===== src/rtl/lsu_arbiter.sv =====
// Round-robin arbiter sharing one load/store unit between the core and the debug port.
// One access in flight at a time; every output, memory side included, comes straight from a flop.
module lsu_arbiter #(
    parameter int ADDR_W     = 12,
    parameter int RD_LATENCY = 1
) (
    input  logic              clk_i,
    input  logic              rst_ni,
    input  logic              core_req_i,
    input  logic              core_we_i,
    input  logic [1:0]        core_size_i,
    input  logic [ADDR_W-1:0] core_addr_i,
    input  logic [31:0]       core_wdata_i,
    output logic              core_gnt_o,
    output logic              core_rsp_valid_o,
    output logic              core_rsp_err_o,
    output logic [31:0]       core_rdata_o,
    input  logic              dbg_req_i,
    input  logic              dbg_we_i,
    input  logic [1:0]        dbg_size_i,
    input  logic [ADDR_W-1:0] dbg_addr_i,
    input  logic [31:0]       dbg_wdata_i,
    output logic              dbg_gnt_o,
    output logic              dbg_rsp_valid_o,
    output logic              dbg_rsp_err_o,
    output logic [31:0]       dbg_rdata_o,
    output logic              mem_en_o,
    output logic              mem_we_o,
    output logic              mem_byte_o,
    output logic              mem_halfword_o,
    output logic [ADDR_W-1:0] mem_addr_o,
    output logic [31:0]       mem_wdata_o,
    input  logic [31:0]       mem_rdata_i,
    output logic              busy_o
);

    typedef enum logic [1:0] {IDLE, ISSUE, WAIT, RESP} state_e;

    localparam logic [1:0] CNT_INIT = 2'(RD_LATENCY - 1);

    state_e            state_q, state_d;
    logic              last_dbg_q, last_dbg_d;
    logic              owner_dbg_q, owner_dbg_d;
    logic              we_q, we_d;
    logic              err_q, err_d;
    logic [1:0]        cnt_q, cnt_d;
    logic              core_gnt_q, core_gnt_d, dbg_gnt_q, dbg_gnt_d;
    logic              core_vld_q, core_vld_d, dbg_vld_q, dbg_vld_d;
    logic              core_err_q, core_err_d, dbg_err_q, dbg_err_d;
    logic [31:0]       core_rdata_q, core_rdata_d, dbg_rdata_q, dbg_rdata_d;
    logic              mem_en_q, mem_en_d, mem_we_q, mem_we_d;
    logic              mem_byte_q, mem_byte_d, mem_hw_q, mem_hw_d;
    logic [ADDR_W-1:0] mem_addr_q, mem_addr_d;
    logic [31:0]       mem_wdata_q, mem_wdata_d;
    logic              busy_q, busy_d;

    logic              win_core, win_dbg, sel_we, mis, rsp_go;
    logic [1:0]        sel_size;
    logic [ADDR_W-1:0] sel_addr;
    logic [31:0]       sel_wdata;

    // On a tie the requester that did not win last time gets the slot.
    assign win_core  = core_req_i & (~dbg_req_i | last_dbg_q);
    assign win_dbg   = dbg_req_i & ~win_core;
    assign sel_we    = win_dbg ? dbg_we_i    : core_we_i;
    assign sel_size  = win_dbg ? dbg_size_i  : core_size_i;
    assign sel_addr  = win_dbg ? dbg_addr_i  : core_addr_i;
    assign sel_wdata = win_dbg ? dbg_wdata_i : core_wdata_i;
    assign mis       = ((sel_size == 2'b01) & sel_addr[0]) | (sel_size[1] & (|sel_addr[1:0]));

    always_comb begin
        state_d      = state_q;
        last_dbg_d   = last_dbg_q;
        owner_dbg_d  = owner_dbg_q;
        we_d         = we_q;
        err_d        = err_q;
        cnt_d        = cnt_q;
        core_gnt_d   = 1'b0;
        dbg_gnt_d    = 1'b0;
        core_vld_d   = 1'b0;
        dbg_vld_d    = 1'b0;
        core_err_d   = 1'b0;
        dbg_err_d    = 1'b0;
        core_rdata_d = core_rdata_q;
        dbg_rdata_d  = dbg_rdata_q;
        mem_en_d     = 1'b0;
        mem_we_d     = 1'b0;
        mem_byte_d   = 1'b0;
        mem_hw_d     = 1'b0;
        mem_addr_d   = '0;
        mem_wdata_d  = '0;
        rsp_go       = 1'b0;

        case (state_q)
            IDLE, RESP: begin
                if (win_core | win_dbg) begin
                    state_d     = ISSUE;
                    owner_dbg_d = win_dbg;
                    last_dbg_d  = win_dbg;
                    we_d        = sel_we;
                    err_d       = mis;
                    core_gnt_d  = win_core;
                    dbg_gnt_d   = win_dbg;
                    // Memory strobes are set up here so they appear registered in ISSUE.
                    if (!mis) begin
                        mem_en_d    = 1'b1;
                        mem_we_d    = sel_we;
                        mem_byte_d  = (sel_size == 2'b00);
                        mem_hw_d    = (sel_size == 2'b01);
                        mem_addr_d  = sel_addr;
                        mem_wdata_d = sel_wdata;
                    end
                end else begin
                    state_d = IDLE;
                end
            end
            ISSUE: begin
                if (err_q || we_q) begin
                    state_d = RESP;
                    rsp_go  = 1'b1;
                end else begin
                    state_d = WAIT;
                    cnt_d   = CNT_INIT;
                end
            end
            WAIT: begin
                if (cnt_q == 2'd0) begin
                    state_d = RESP;
                    rsp_go  = 1'b1;
                    if (owner_dbg_q) dbg_rdata_d  = mem_rdata_i;
                    else             core_rdata_d = mem_rdata_i;
                end else begin
                    cnt_d = cnt_q - 2'd1;
                end
            end
            default: state_d = IDLE;
        endcase

        if (rsp_go) begin
            core_vld_d = ~owner_dbg_q;
            dbg_vld_d  = owner_dbg_q;
            core_err_d = ~owner_dbg_q & err_q;
            dbg_err_d  = owner_dbg_q & err_q;
        end
        busy_d = (state_d != IDLE);
    end

    always_ff @(posedge clk_i or negedge rst_ni) begin
        if (!rst_ni) begin
            state_q      <= IDLE;
            last_dbg_q   <= 1'b1;
            owner_dbg_q  <= 1'b0;
            we_q         <= 1'b0;
            err_q        <= 1'b0;
            cnt_q        <= '0;
            core_gnt_q   <= 1'b0;
            dbg_gnt_q    <= 1'b0;
            core_vld_q   <= 1'b0;
            dbg_vld_q    <= 1'b0;
            core_err_q   <= 1'b0;
            dbg_err_q    <= 1'b0;
            core_rdata_q <= '0;
            dbg_rdata_q  <= '0;
            mem_en_q     <= 1'b0;
            mem_we_q     <= 1'b0;
            mem_byte_q   <= 1'b0;
            mem_hw_q     <= 1'b0;
            mem_addr_q   <= '0;
            mem_wdata_q  <= '0;
            busy_q       <= 1'b0;
        end else begin
            state_q      <= state_d;
            last_dbg_q   <= last_dbg_d;
            owner_dbg_q  <= owner_dbg_d;
            we_q         <= we_d;
            err_q        <= err_d;
            cnt_q        <= cnt_d;
            core_gnt_q   <= core_gnt_d;
            dbg_gnt_q    <= dbg_gnt_d;
            core_vld_q   <= core_vld_d;
            dbg_vld_q    <= dbg_vld_d;
            core_err_q   <= core_err_d;
            dbg_err_q    <= dbg_err_d;
            core_rdata_q <= core_rdata_d;
            dbg_rdata_q  <= dbg_rdata_d;
            mem_en_q     <= mem_en_d;
            mem_we_q     <= mem_we_d;
            mem_byte_q   <= mem_byte_d;
            mem_hw_q     <= mem_hw_d;
            mem_addr_q   <= mem_addr_d;
            mem_wdata_q  <= mem_wdata_d;
            busy_q       <= busy_d;
        end
    end

    assign core_gnt_o       = core_gnt_q;
    assign dbg_gnt_o        = dbg_gnt_q;
    assign core_rsp_valid_o = core_vld_q;
    assign dbg_rsp_valid_o  = dbg_vld_q;
    assign core_rsp_err_o   = core_err_q;
    assign dbg_rsp_err_o    = dbg_err_q;
    assign core_rdata_o     = core_rdata_q;
    assign dbg_rdata_o      = dbg_rdata_q;
    assign mem_en_o         = mem_en_q;
    assign mem_we_o         = mem_we_q;
    assign mem_byte_o       = mem_byte_q;
    assign mem_halfword_o   = mem_hw_q;
    assign mem_addr_o       = mem_addr_q;
    assign mem_wdata_o      = mem_wdata_q;
    assign busy_o           = busy_q;

endmodule


===== config.mk =====
export PLATFORM = asap7
export DESIGN_NAME = lsu_arbiter
export DESIGN_NICKNAME = d
export VERILOG_FILES = /design/src/rtl/lsu_arbiter.sv
export SDC_FILE = /design/constraint.sdc
export NUM_CORES = 1
export LEC_CHECK = 0
export BUFFER_PORTS_ARGS = -buffer_cell BUFx2_ASAP7_75t_R
export CORE_ASPECT_RATIO = 0.6
export CORE_MARGIN = 1.5
export CORE_UTILIZATION = 50
export CORNER = WC
export CTS_BUF_LIST = BUFx4_ASAP7_75t_R BUFx8_ASAP7_75t_R BUFx16f_ASAP7_75t_R
export CTS_CLUSTER_SIZE = 12
export DETAILED_ROUTE_END_ITERATION = 8
export GPL_TIMING_DRIVEN = 0
export HOLD_SLACK_MARGIN = 8.0
export PLACE_DENSITY = 0.8
export SLEW_MARGIN = 20
export SYNTH_ARGS = -nofsm -noshare
export SYNTH_HDL_FRONTEND = slang
export SYNTH_SLANG_ARGS = --single-unit

===== constraint.sdc =====
# times in ps, capacitances in fF
create_clock -name clk_i -period 500 [get_ports clk_i]
set_input_delay 75 -clock clk_i [delete_from_list [all_inputs] [get_ports clk_i]]
set_output_delay 75 -clock clk_i [all_outputs]
set_load 2 [all_outputs]

After elaboration in Yosys (flattened, before gate mapping)
Cells that the tools add are included.
{"block": "op_classes", "add_sub_neg": 1, "n_mul": 0, "div": 0, "magnitude_cmp": 0, "n_eq_ne": 6, "shifts": 0, "n_mux": 40, "bitwise": 12, "reduce_logical": 12}
{"op": "2-to-1 mux 32 bit", "n": 4}
{"op": "2-to-1 mux 12 bit", "n": 4}
{"op": "2-to-1 mux 1 bit", "n": 25}
{"op": "AND reduction 3 bit", "n": 3}
{"op": "2-to-1 mux 2 bit", "n": 4}
{"op": "bitwise AND 1 bit", "n": 6}
{"op": "zero test 2 bit", "n": 3}
{"op": "case mux 2 bit (3 select lines)", "n": 1}
{"op": "== test 2 x 1 -> 1 bit (second input constant)", "n": 2}
{"op": "== test 2 bit (second input constant)", "n": 2}
{"op": "inequality test 2 bit (second input constant)", "n": 2}
{"op": "case mux 2 bit (2 select lines)", "n": 1}
{"op": "nonzero test 2 bit", "n": 2}
{"op": "OR reduction 2 bit", "n": 2}
{"op": "NOT 1 bit", "n": 3}
{"op": "bitwise OR 1 bit", "n": 3}
{"op": "case mux 1 bit (2 select lines)", "n": 1}
{"op": "AND reduction 2 bit", "n": 1}
{"op": "subtractor 2 x 1 -> 2 bit (second input constant)", "n": 1}
{"op": "logical OR 1 bit", "n": 1}
{"block": "word_totals", "ff_bits": 127, "latch_bits": 0, "ram_bits": 0, "mem_bits_ro": 0, "in_bits": 130, "output_inout_bits": 119, "wordCells": 92, "mem_count": 0}

Depth between registers and ports, before layout
Gate-level depths: netlist of run 1.
{"block": "logic_depth", "depth_word": 12, "ltp_mapped": 8, "mapped_depth_nobuf": 4}

Least setup slack after synthesis of run 1
Ideal clock, no wire load.
{"block": "synth_timing", "kind": "flip-flop to flip-flop", "startpoint": "register state_q[1]", "endpoint": "register mem_wdata_q[24] (netlist: mem_wdata_o[24])", "setup_time_ps": 10.6, "arrival_time_ps": 427.3, "required_time_ps": 489.4, "setup_slack_ps": 62.1, "stages_incl_launch_ff": 9, "n_path_buf": 4, "period_less_slack_ps": 437.9, "cell_sequence": "DFFASRHQNx1 BUFx6f XNOR2x1 OA21x2 OA211x2 BUFx12f BUFx12f OA211x2 BUFx6f"}
{"block": "synth_via", "elab_chain_cells": 3, "word_cells_on_any_way": 4, "classes_between": "eq/ne: 1; mux: 1; reduce/logical: 2"}
{"item": "start: declaration", "line_no": "41", "rtl": "state_e state_q, state_d;"}
{"item": "start signal: assignment", "line_no": "172", "rtl": "state_q <= state_d;"}
{"item": "== test 2 bit / zero test 2 bit (equally long branches)", "line_no": "94", "rtl": "case (state_q)"}
{"item": "OR reduction 2 bit (*)", "line_no": "94"}
{"item": "2-to-1 mux 32 bit (*)", "line_no": "94"}
{"item": "net mem_wdata_d[24]", "line_no": "54", "rtl": "logic [31:0] mem_wdata_q, mem_wdata_d;"}
{"item": "end signal: assignment", "line_no": "191", "rtl": "mem_wdata_q <= mem_wdata_d;"}
{"item": "end: declaration", "line_no": "54"}
The timed path passes the listed nets; every way through them passes the cells marked *.
A chain may end at the register's enable or synchronous reset.

Worst setup path in the final report of run 1
{"block": "layout_timing", "startpoint": "register state_q[0]", "endpoint": "register dbg_rdata_q[7] (netlist: dbg_rdata_o[7])"}
{"block": "layout_via", "elab_chain_cells": 2}
{"item": "== test 2 bit", "line_no": "94"}
{"item": "AND reduction 3 bit (no line)"}
{"item": "end signal: assignment", "line_no": "185", "rtl": "dbg_rdata_q <= dbg_rdata_d;"}
{"item": "end: declaration", "line_no": "50", "rtl": "logic [31:0] core_rdata_q, core_rdata_d, dbg_rdata_q, dbg_rdata_d;"}
Every way passes these cells.

==> results of run 1 <==
-- registers in the layout, indices dropped and copies added, names as in the netlist, 2 cells and up --
name / count
cnt_q: 2
dbg_rdata_o: 32
mem_addr_o: 12
mem_wdata_o: 32
core_rdata_o: 32
state_q: 2
-- power by group --
| part | switching [mW] | internal, mW | total [mW] |
|---|---|---|---|
| Clock | 0.115 | 0.203 | 0.319 |
| Sequential | 0.0578 | 0.356 | 0.414 |
| Combinational | 0.292 | 0.372 | 0.665 |
| Total | 0.464 | 0.931 | 1.40 |
-- worst max-delay path, cell delays in order (launching register included) --
cell and delay [ps]:
DFFASRHQNx1 110, INVx1 45, OR5x1 74, BUFx2 55, BUFx2 71, NAND2x1 28
OA21x2 35, BUFx2 25
-- placed cells by master, fill, tap and decap left out, types with 3 or more instances in the layout --
cell	instances
INVx5	4
INVx1	131
TIEHIx1	127
BUFx3	6
BUFx8	3
BUFx2	423
OA211x2	51
BUFx16f	16
INVx4	4
BUFx6f	38
BUFx12f	5
AO21x1	5
OA21x2	70
AND3x1	10
OR3x1	3
NAND2x1	72
DFFASRHQNx1	127
AND2x2	88
-- through the flow --
stage,cell area [µm²],utilization [%],TNS (ps),power [mW]
floorplan,99.8,-,0,0.856
global placement,120,66.0,-94.1,1.02
detailed placement,121,66.6,0,1.02
CTS,138,75.7,0,1.39
global route,138,76.1,0,1.44
finish,138,76.1,0,1.40
-- routing by layer --
layer	part of all wire [%]	routed length (µm)
M2	36	870
M6	0	0
M5	8.8	214
M4	11	269
M3	45	1090
M7	0	0
-- logic make-up (layout without fill, tap and decap cells) --
family,Yosys count,after routing
AOI/OAI and AO/OA,132,132
xor gates and xnor gates,1,1
buffers and inverters,213,638
DFF,127,127
other,1,127
and+or+nand+nor,182,182
-- cell type report --
class	instances	area (µm²)	share of cell area [%]
clock buffer	19	5.58	4.04
sequential	127	48.1	34.8
timing repair buffer	394	29.6	21.4
buffer	82	9.83	7.11
clock inverter	12	1.06	0.770
tap	76	2.22	1.60
tie	127	5.55	4.02
multi-input combinational	315	30.6	22.1
inverter	131	5.73	4.14
-- worst paths after layout --
| check | startpoint | endpoint | depth (start not counted) |
|---|---|---|---|
| setup reg to reg | state_q[0] | dbg_rdata_o[7] | 7 |
| setup / recovery | state_q[0] | dbg_rdata_o[7] | 7 |
| hold reg to reg | err_q | err_q | 1 |
| min in group asynchronous | rst_ni | mem_wdata_o[12] | 5 |
| max in group asynchronous | rst_ni | last_dbg_q | 6 |
| hold / removal | core_size_i[1] | mem_byte_o | 5 |
-- timing repair --
| action | in CTS | in global routing |
|---|---|---|
| endpoints found under the setup margin | 0 | 34 |
| hold buffers | 136 | 8 |
| setup buffers | 0 | 2 |
| hold endpoints to repair | 198 | 10 |
| resized for setup | 0 | 3 |
==> results.yml, run 1 <==
status:
  status: "finished clean"
power_and_ir_drop:
  vdd_drop_max_v: 0.00453
  cellPowerDensity_nw_per_um2: 10100
  p_leak_nw: 1640
sta:
  tightest_slew_ps: 155
  finalSetupViolCount: 0
  finalMaxSlewViolations: 0
  rsz0062_at_grt: "no"
  whs_ps: 11.7
  period_needed_ps: 487
  max_slew_margin_pct: 51.6
  fin_ws_ps: 13.3
  period_share_pct: 97.3
  fmax_mhz: 2050
  finalClockSkew_ps: 11.9
  hold_violations: 0
detailed_routing:
  final_antenna_net_count: 0
  drc: 0
  wirelength_um: 2440
  first_iter_violations: 130
  vias: 7682
  vias_per_cell: 5.99
  drtPass1Iterations: 4
  avgRoutedWirePerCell_um: 1.90
synth:
  ys.flop_type: "DFFASRHQNx1"
  synth_most_common_cell: "INVx1"
  synth-seq-area-share_pct: 51.1
  synth_comb_area_leader: "simple AND/OR/NAND/NOR gates"
  synth-xor-area-share_pct: 0.186
  synthAdderAreaFrac_pct: 0
  yosys.area.top_type: "DFFASRHQNx1"
  synth_cell_types: 26
  synth-compound-area-share_pct: 15.3
  avgSynthCellArea_um2: 0.144
  syn_inst: 656
  ys_seq_elements: 127
  synth_top_cell_area_share_pct: 51.1
  yosys-top-cells-area: "DFFASRHQNx1 (51%), AND2x2 (8.2%), OA21x2 (7.6%)"
  synthArstFlopShare_pct: 100
  ys_warn_count: 1
  synth_common_cells: "INVx1 (131), DFFASRHQNx1 (127), AND2x2 (88)"
  synth-simple-area-share_pct: 17.0
  synth.cell_area_um2: 94.3
floorplan:
  core.rowCount: 38
  ios: 249
  die_y_um: 13.6
  core_um2: 182
  initial_core_util_pct: 51.9
  dieArea_um2: 283
  fp.dieW_um: 20.7
global_route:
  globalRoute.busiestLayer: "M2"
  grt_pass1_vias: 7231
  grt_use_m3_pct: 19.4
  grt_overflow_total: 0
  grt_util_m2_pct: 22.9
  grt_usage_pct: 10.3
  grt_start_max_net_pins: 61
  grt_first_pass_wirelength_um: 3690
  grt.m4_usage_pct: 3.25
layout:
  layout-drive-gt1-share_pct: 59.6
  nets: 1325
  fill_cells: 862
  final_cells: 1283
  areaGrowthSynthToFinish_pct: 46.6
  n_antenna_cell: 0
placement:
  place_ws_ps: 23.0
  port_buffers: 246
  gp_congestion: 0.560
  dp.cells: 1106
  hpwl_um: 1780
setup_path:
  crit_fanout: 10
  worstSetupPathType: "register to register"
  cp-end-kind: "register"
  reg2reg_slack_ps: 13
  critical_path_arrival_ps: 608
  startpoint_type: "register"
  cp.required_ps: 621
clock_tree:
  clock-sinks: 127
  h-tree-depth: 4
  clockBufferDepth: 2
  cts_tree: "done"
  cts_made_buffers: 17
  clock_latency_ps: 158
  clk_pin_slew_worst_paths_ps: 21
  root_buffer: "BUFx4"
min_path:
  hp-class: "input port to register"
run:
  cap_violations: 0
(Power assumes the default switching activity.)
==> run 2, diff against run 1 <==
--- a/config.mk
+++ b/config.mk
@@ -11,7 +11,7 @@
 export CORE_UTILIZATION = 50
 export CORNER = WC
 export CTS_BUF_LIST = BUFx4_ASAP7_75t_R BUFx8_ASAP7_75t_R BUFx16f_ASAP7_75t_R
-export CTS_CLUSTER_SIZE = 12
+export CTS_CLUSTER_SIZE = 28
 export DETAILED_ROUTE_END_ITERATION = 8
 export GPL_TIMING_DRIVEN = 0
 export HOLD_SLACK_MARGIN = 8.0
==> constraint.sdc (replaced) <==
# times in ps, capacitances in fF
create_clock -name clk_i -period 523 [get_ports clk_i]
set_input_delay 78.45 -clock clk_i [delete_from_list [all_inputs] [get_ports clk_i]]
set_output_delay 78.45 -clock clk_i [all_outputs]
set_load 2 [all_outputs]
==> run 2 against run 1 <==
Sequential power fell by 4%. Via count fell by 1.9%. Die area did not move. Non-clock buffer count fell by 27. Highest routed layer unchanged. Core utilization fell by 1.1 points.
==> results.yml, run 2 (synthesis results as in run 1) <==
sta:
  finalMaxSlewViolations: 0
  period_share_pct: 93.7
  finalClockSkew_ps: 12.2
  finalSetupViolCount: 0
  fin_ws_ps: 32.7
  tightest_slew_ps: 155
  whs_ps: 13.2
  hold_violations: 0
  rsz0062_at_grt: "no"
  max_slew_margin_pct: 51.6
  fmax_mhz: 2040
  period_needed_ps: 490
detailed_routing:
  final_antenna_net_count: 0
  avgRoutedWirePerCell_um: 1.92
  drtPass1Iterations: 4
  first_iter_violations: 171
  vias: 7538
  vias_per_cell: 6.00
  drc: 0
  wirelength_um: 2410
power_and_ir_drop:
  combPwrFrac_pct: 46.3
  power.internal_mw: 0.869
  p_leak_nw: 1610
  switching_power_mw: 0.437
  clockPowerShare_pct: 23.3
  p_total_mw: 1.31
  seqPwrFrac_pct: 30.3
  vdd_drop_max_v: 0.00435
  power.share.switching_pct: 33.4
  cellPowerDensity_nw_per_um2: 9600
layout:
  nets: 1298
  final_common_cell: "BUFx2"
  n_antenna_cell: 0
  multiInputGateArea_um2: 30.6
  final_cells: 1256
  ff_latch_area_um2: 48.1
  final_core_util_pct: 75.0
  layout-drive-gt1-share_pct: 58.6
  fill_cells: 885
  areaGrowthSynthToFinish_pct: 44.5
  most-common-layout-cells: "BUFx2 (399), INVx1 (131), DFFASRHQNx1 (127), TIEHIx1 (127), AND2x2 (88)"
clock_tree:
  holdBufCountCts: 95
  clk_pin_slew_worst_paths_ps: 21
  h-tree-depth: 4
  clock_latency_ps: 158
  cts_made_buffers: 17
  cts_tree: "done"
  clock-sinks: 127
  cts.repair.resized: 0
  clockBufferDepth: 2
  root_buffer: "BUFx4"
  post-cts-setup-buffers: 0
setup_path:
  startpoint_type: "register"
  worstSetupPathType: "register to register"
  crit_fanout: 10
  cp.required_ps: 643
  cp-end-kind: "register"
  ff2ff_path_depth: 7
  critical_path_arrival_ps: 611
placement:
  hpwl_um: 1780
  dp.cells: 1106
  port_buffers: 246
  place_ws_ps: 46.0
  gp_congestion: 0.560
floorplan:
  dieArea_um2: 283
  fp.dieW_um: 20.7
  ios: 249
  core.rowCount: 38
  initial_core_util_pct: 51.9
  die_y_um: 13.6
  core_um2: 182
min_path:
  hp-class: "input port to register"
  hold_path_depth: 4
global_route:
  grt_usage_pct: 10.0
  grt_start_max_net_pins: 61
  grt_first_pass_wirelength_um: 3590
  grt_overflow_total: 0
  grt_pass1_vias: 6980
run:
  cap_violations: 0
status:
  status: "finished clean"
==> run 2: changes by cell type in the layout (fill, tap and decap cells not counted), sizes merged <==
cell / before / now
BUF: 495 / 468
==> run 2: power groups by stage <==
stage | registers (mW) | logic, mW | clock network, mW
5_1_grt | 0.402 | 0.635 | 0.317
2_1_floorplan | 0.391 | 0.427 | 0
3_5_place_dp | 0.398 | 0.580 | 0
4_1_cts | 0.395 | 0.603 | 0.306
6_report | 0.397 | 0.606 | 0.305
3_3_place_gp | 0.400 | 0.572 | 0
==> run 2: critical path: stages, from the launching register on <==
cell         delay (ps)
DFFASRHQNx1         113
INVx1                47
OR5x1                74
BUFx2                54
BUFx2                70
NAND2x1              28
OA21x2               35
BUFx2                26
==> run 2: metal layers <==
| layer | global-route usage, % | up-vias | wire [µm] |
|---|---|---|---|
| M5 | 5.45 | 0 | 215 |
| M4 | 3.38 | 196 | 272 |
| M6 | 0 | 0 | 0 |
| M1 | - | 2871 | - |
| M2 | 22.4 | 3888 | 857 |
| M7 | 0 | - | 0 |
| M3 | 18.5 | 583 | 1070 |
==> run 2: path summary, 6_finish.rpt <==
path	startpoint	endpoint	slack (ps)
max	state_q[0]	dbg_rdata_o[11]	33
max in group asynchronous	rst_ni	last_dbg_q	330
min in group asynchronous	rst_ni	mem_wdata_o[12]	27
min reg2reg	err_q	err_q	94
max reg2reg	state_q[0]	dbg_rdata_o[11]	33
min	core_we_i	mem_we_o	13
==> run 2: stage by stage <==
step / cell area, µm² / TNS (ps)
2_1_floorplan: 99.8 / 0
3_3_place_gp: 120 / -74.6
3_5_place_dp: 121 / 0
4_1_cts: 135 / 0
5_1_grt: 136 / 0
6_report: 136 / 0
==> run 2: area by class of cell <==
type	count	share of cell area [%]
multi-input cells	315	22.5
well taps	76	1.63
inverters	131	4.20
clock inverters	12	0.781
tie cells	127	4.08
clock buffers	19	4.10
repair buffers	367	20.2
flip-flops and latches	127	35.3
plain buffers	82	7.18
==> run 3, diff against run 2 <==
--- a/config.mk
+++ b/config.mk
@@ -5,6 +5,7 @@
 export SDC_FILE = /design/constraint.sdc
 export NUM_CORES = 1
 export LEC_CHECK = 0
+export ABC_AREA = 1
 export BUFFER_PORTS_ARGS = -buffer_cell BUFx2_ASAP7_75t_R
 export CORE_ASPECT_RATIO = 0.6
 export CORE_MARGIN = 1.5
@@ -15,7 +16,7 @@
 export DETAILED_ROUTE_END_ITERATION = 8
 export GPL_TIMING_DRIVEN = 0
 export HOLD_SLACK_MARGIN = 8.0
-export PLACE_DENSITY = 0.8
+export PLACE_DENSITY = 0.79
 export SLEW_MARGIN = 20
 export SYNTH_ARGS = -nofsm -noshare
 export SYNTH_HDL_FRONTEND = slang
==> run 3 against run 2 <==
Non-clock buffer count up 122. Sequential power down 4%. Flip-flop and latch count unchanged. Core utilization up 5.3 points. Global-route usage up 0.81 points. Critical endpoint is now core_rdata_o[21]. Clock power about the same.
==> results.yml, run 3 <==
floorplan:
  dieArea_um2: 293
  core.rowCount: 39
  ios: 249
  initial_core_util_pct: 51.6
  fp.dieW_um: 21.1
  die_y_um: 13.9
  core_um2: 190
min_path:
  hp-class: "input port to register"
  hold_path_depth: 6
  worstHoldStart: "dbg_size_i[1]"
  holdPathEnd: "err_q"
setup_path:
  r2r-end: "core_rdata_o[21]"
  startpoint_type: "register"
  path_buf_inv: 3
  critical_path_arrival_ps: 599
  reg2reg_from: "state_q[0]"
  ff2ff_path_depth: 8
  cp.required_ps: 644
  critPathTopFamily: "simple AND/OR/NAND/NOR gates"
  worstSetupStartpoint: "state_q[0]"
  slowest_stage: "DFFASRHQNx1"
  reg2reg_slack_ps: 44
  worstSetupPathType: "register to register"
  crit_chain: "INVx2 > NOR2x1 > NAND2x1 > NOR2x2 > NAND2x2 > BUFx3 > OA21x2 > BUFx2"
  slowest_delay_ps: 111
  crit_fanout: 10
  cp-end-kind: "register"
detailed_routing:
  route.m4.wl_um: 318
  avgRoutedWirePerCell_um: 1.99
  first_iter_violations: 109
  vias_per_cell: 6.01
  wirelength_um: 2770
  drc: 0
  drtPass1Iterations: 4
  wl_m2_um: 899
  final_antenna_net_count: 0
  dr_wl_m3_um: 1350
  vias: 8356
placement:
  port_buffers: 248
  place_ws_ps: 79.1
  dp.cells: 1071
  hpwl_um: 1800
  placed_area_um2: 125
  gp_congestion: 0.561
sta:
  fin_ws_ps: 44.4
  period_needed_ps: 479
  tightest_slew_ps: 156
  fmax_mhz: 2090
  period_share_pct: 91.5
  max_slew_margin_pct: 51.1
  finalClockSkew_ps: 10.9
  tns_ps: 0
  whs_ps: 12.3
  finalMaxSlewViolations: 0
  hold_violations: 0
  rsz0062_at_grt: "no"
  finalSetupViolCount: 0
clock_tree:
  clock_latency_ps: 157
  cts_made_buffers: 17
  cts_tree: "done"
  clockBufferDepth: 2
  root_buffer: "BUFx4"
  cts.repair.resized: 0
  clk_pin_slew_worst_paths_ps: 20
  clock-sinks: 127
  h-tree-depth: 4
synth:
  synth-simple-area-share_pct: 26.3
  synth-seq-area-share_pct: 49.0
  synth_cell_types: 23
  avgSynthCellArea_um2: 0.159
  synthArstFlopShare_pct: 100
  syn_inst: 617
  synth_top_cell_area_share_pct: 49.0
  ys_seq_elements: 127
  yosys.area.top_type: "DFFASRHQNx1"
  synth-xor-area-share_pct: 0
  yosys-top-cells-area: "DFFASRHQNx1 (49%), NOR3x2 (12%), OA21x2 (6.6%)"
  synth-compound-area-share_pct: 13.5
  ys.flop_type: "DFFASRHQNx1"
  synth_most_common_cell: "INVx1"
  synth_comb_area_leader: "simple AND/OR/NAND/NOR gates"
  synth_common_cells: "INVx1 (140), DFFASRHQNx1 (127), NAND2x1 (74)"
  ys_warn_count: 1
  synthAdderAreaFrac_pct: 0
  synth.cell_area_um2: 98.3
layout:
  final_core_util_pct: 80.2
  layout-drive-gt1-share_pct: 58.6
  final_common_cell: "BUFx2"
  final_cells: 1391
  final_area_um2: 153
  areaGrowthSynthToFinish_pct: 55.4
  nets: 1431
  n_antenna_cell: 0
  most-common-layout-cells: "BUFx2 (544), INVx1 (140), DFFASRHQNx1 (127), TIEHIx1 (127), NAND2x1 (74)"
global_route:
  grt_first_pass_wirelength_um: 4050
  grt_overflow_total: 0
  grt_pass1_vias: 7643
  grt_start_max_net_pins: 59
  grt_usage_pct: 10.8
status:
  status: "finished clean"
run:
  cap_violations: 0
power_and_ir_drop:
  cellPowerDensity_nw_per_um2: 8700
  p_leak_nw: 1620
  vdd_drop_max_v: 0.00296
  p_total_mw: 1.33
## run 3: cell types whose count changed after synthesis, sizes merged, moves of 12 or more
cell / previous run / this run
OA211: 51 / 0
BUF: 82 / 32
AOI21: 2 / 49
NOR3: 0 / 44
AND2: 88 / 48
NAND2: 72 / 85
INV: 131 / 143
## run 3: how the worst max path moves through the flow
stage / endpoint / slack, ps / cells after the start
after CTS: core_rdata_o[4] / 45 / 8
after global routing: dbg_rdata_o[3] / 29 / 8
after global placement: last_dbg_q / -81 / 1
after detailed placement: core_rdata_o[16] / 79 / 7
final: core_rdata_o[21] / 44 / 8
after floorplan: core_rdata_o[0] / 117 / 7
## run 3: cell families after synthesis
family | count (synthesis)
compound gates | 123
other cells | 1
simple gates | 191
flops | 127
buf+inv | 175
## run 3: worst reg2reg max path, stage delays in order (launching register included)
cell	delay, ps
DFFASRHQNx1	111
INVx2	35
NOR2x1	23
NAND2x1	45
NOR2x2	38
NAND2x2	58
BUFx3	65
OA21x2	41
BUFx2	26
## run 3: where the power goes
part | total (mW) | internal, mW | switching [mW]
Sequential | 0.382 | 0.327 | 0.0553
Combinational | 0.645 | 0.313 | 0.331
Clock | 0.303 | 0.204 | 0.0992
Total | 1.33 | 0.843 | 0.485
## run 3: area by class of cell
type / count / area (µm²)
plain buffers: 32 / 4.67
clock buffers: 24 / 6.17
clock inverters: 7 / 0.437
fillers: 797 / 37.6
inverters: 143 / 6.30
multi-input cells: 314 / 39.2
flip-flops and latches: 127 / 48.1
well taps: 78 / 2.27
tie cells: 127 / 5.55
repair buffers: 539 / 40.1
## run 3: timing repair
| item | 4_1_cts | 5_1_grt |
|---|---|---|
| hold endpoints to repair | 244 | 47 |
| setup buffers | 0 | 0 |
| hold buffers | 224 | 65 |
## run 3: layer usage
metal / up-vias / part of all wire, % / GRT usage, %
M1: 3069 / - / -
M2: 4436 / 32 / 23.1
M3: 639 / 49 / 20.9
M4: 200 / 11 / 4.51
M5: 8 / 7.2 / 5.06
M6: 4 / 0 / 0
M7: - / 0 / 0
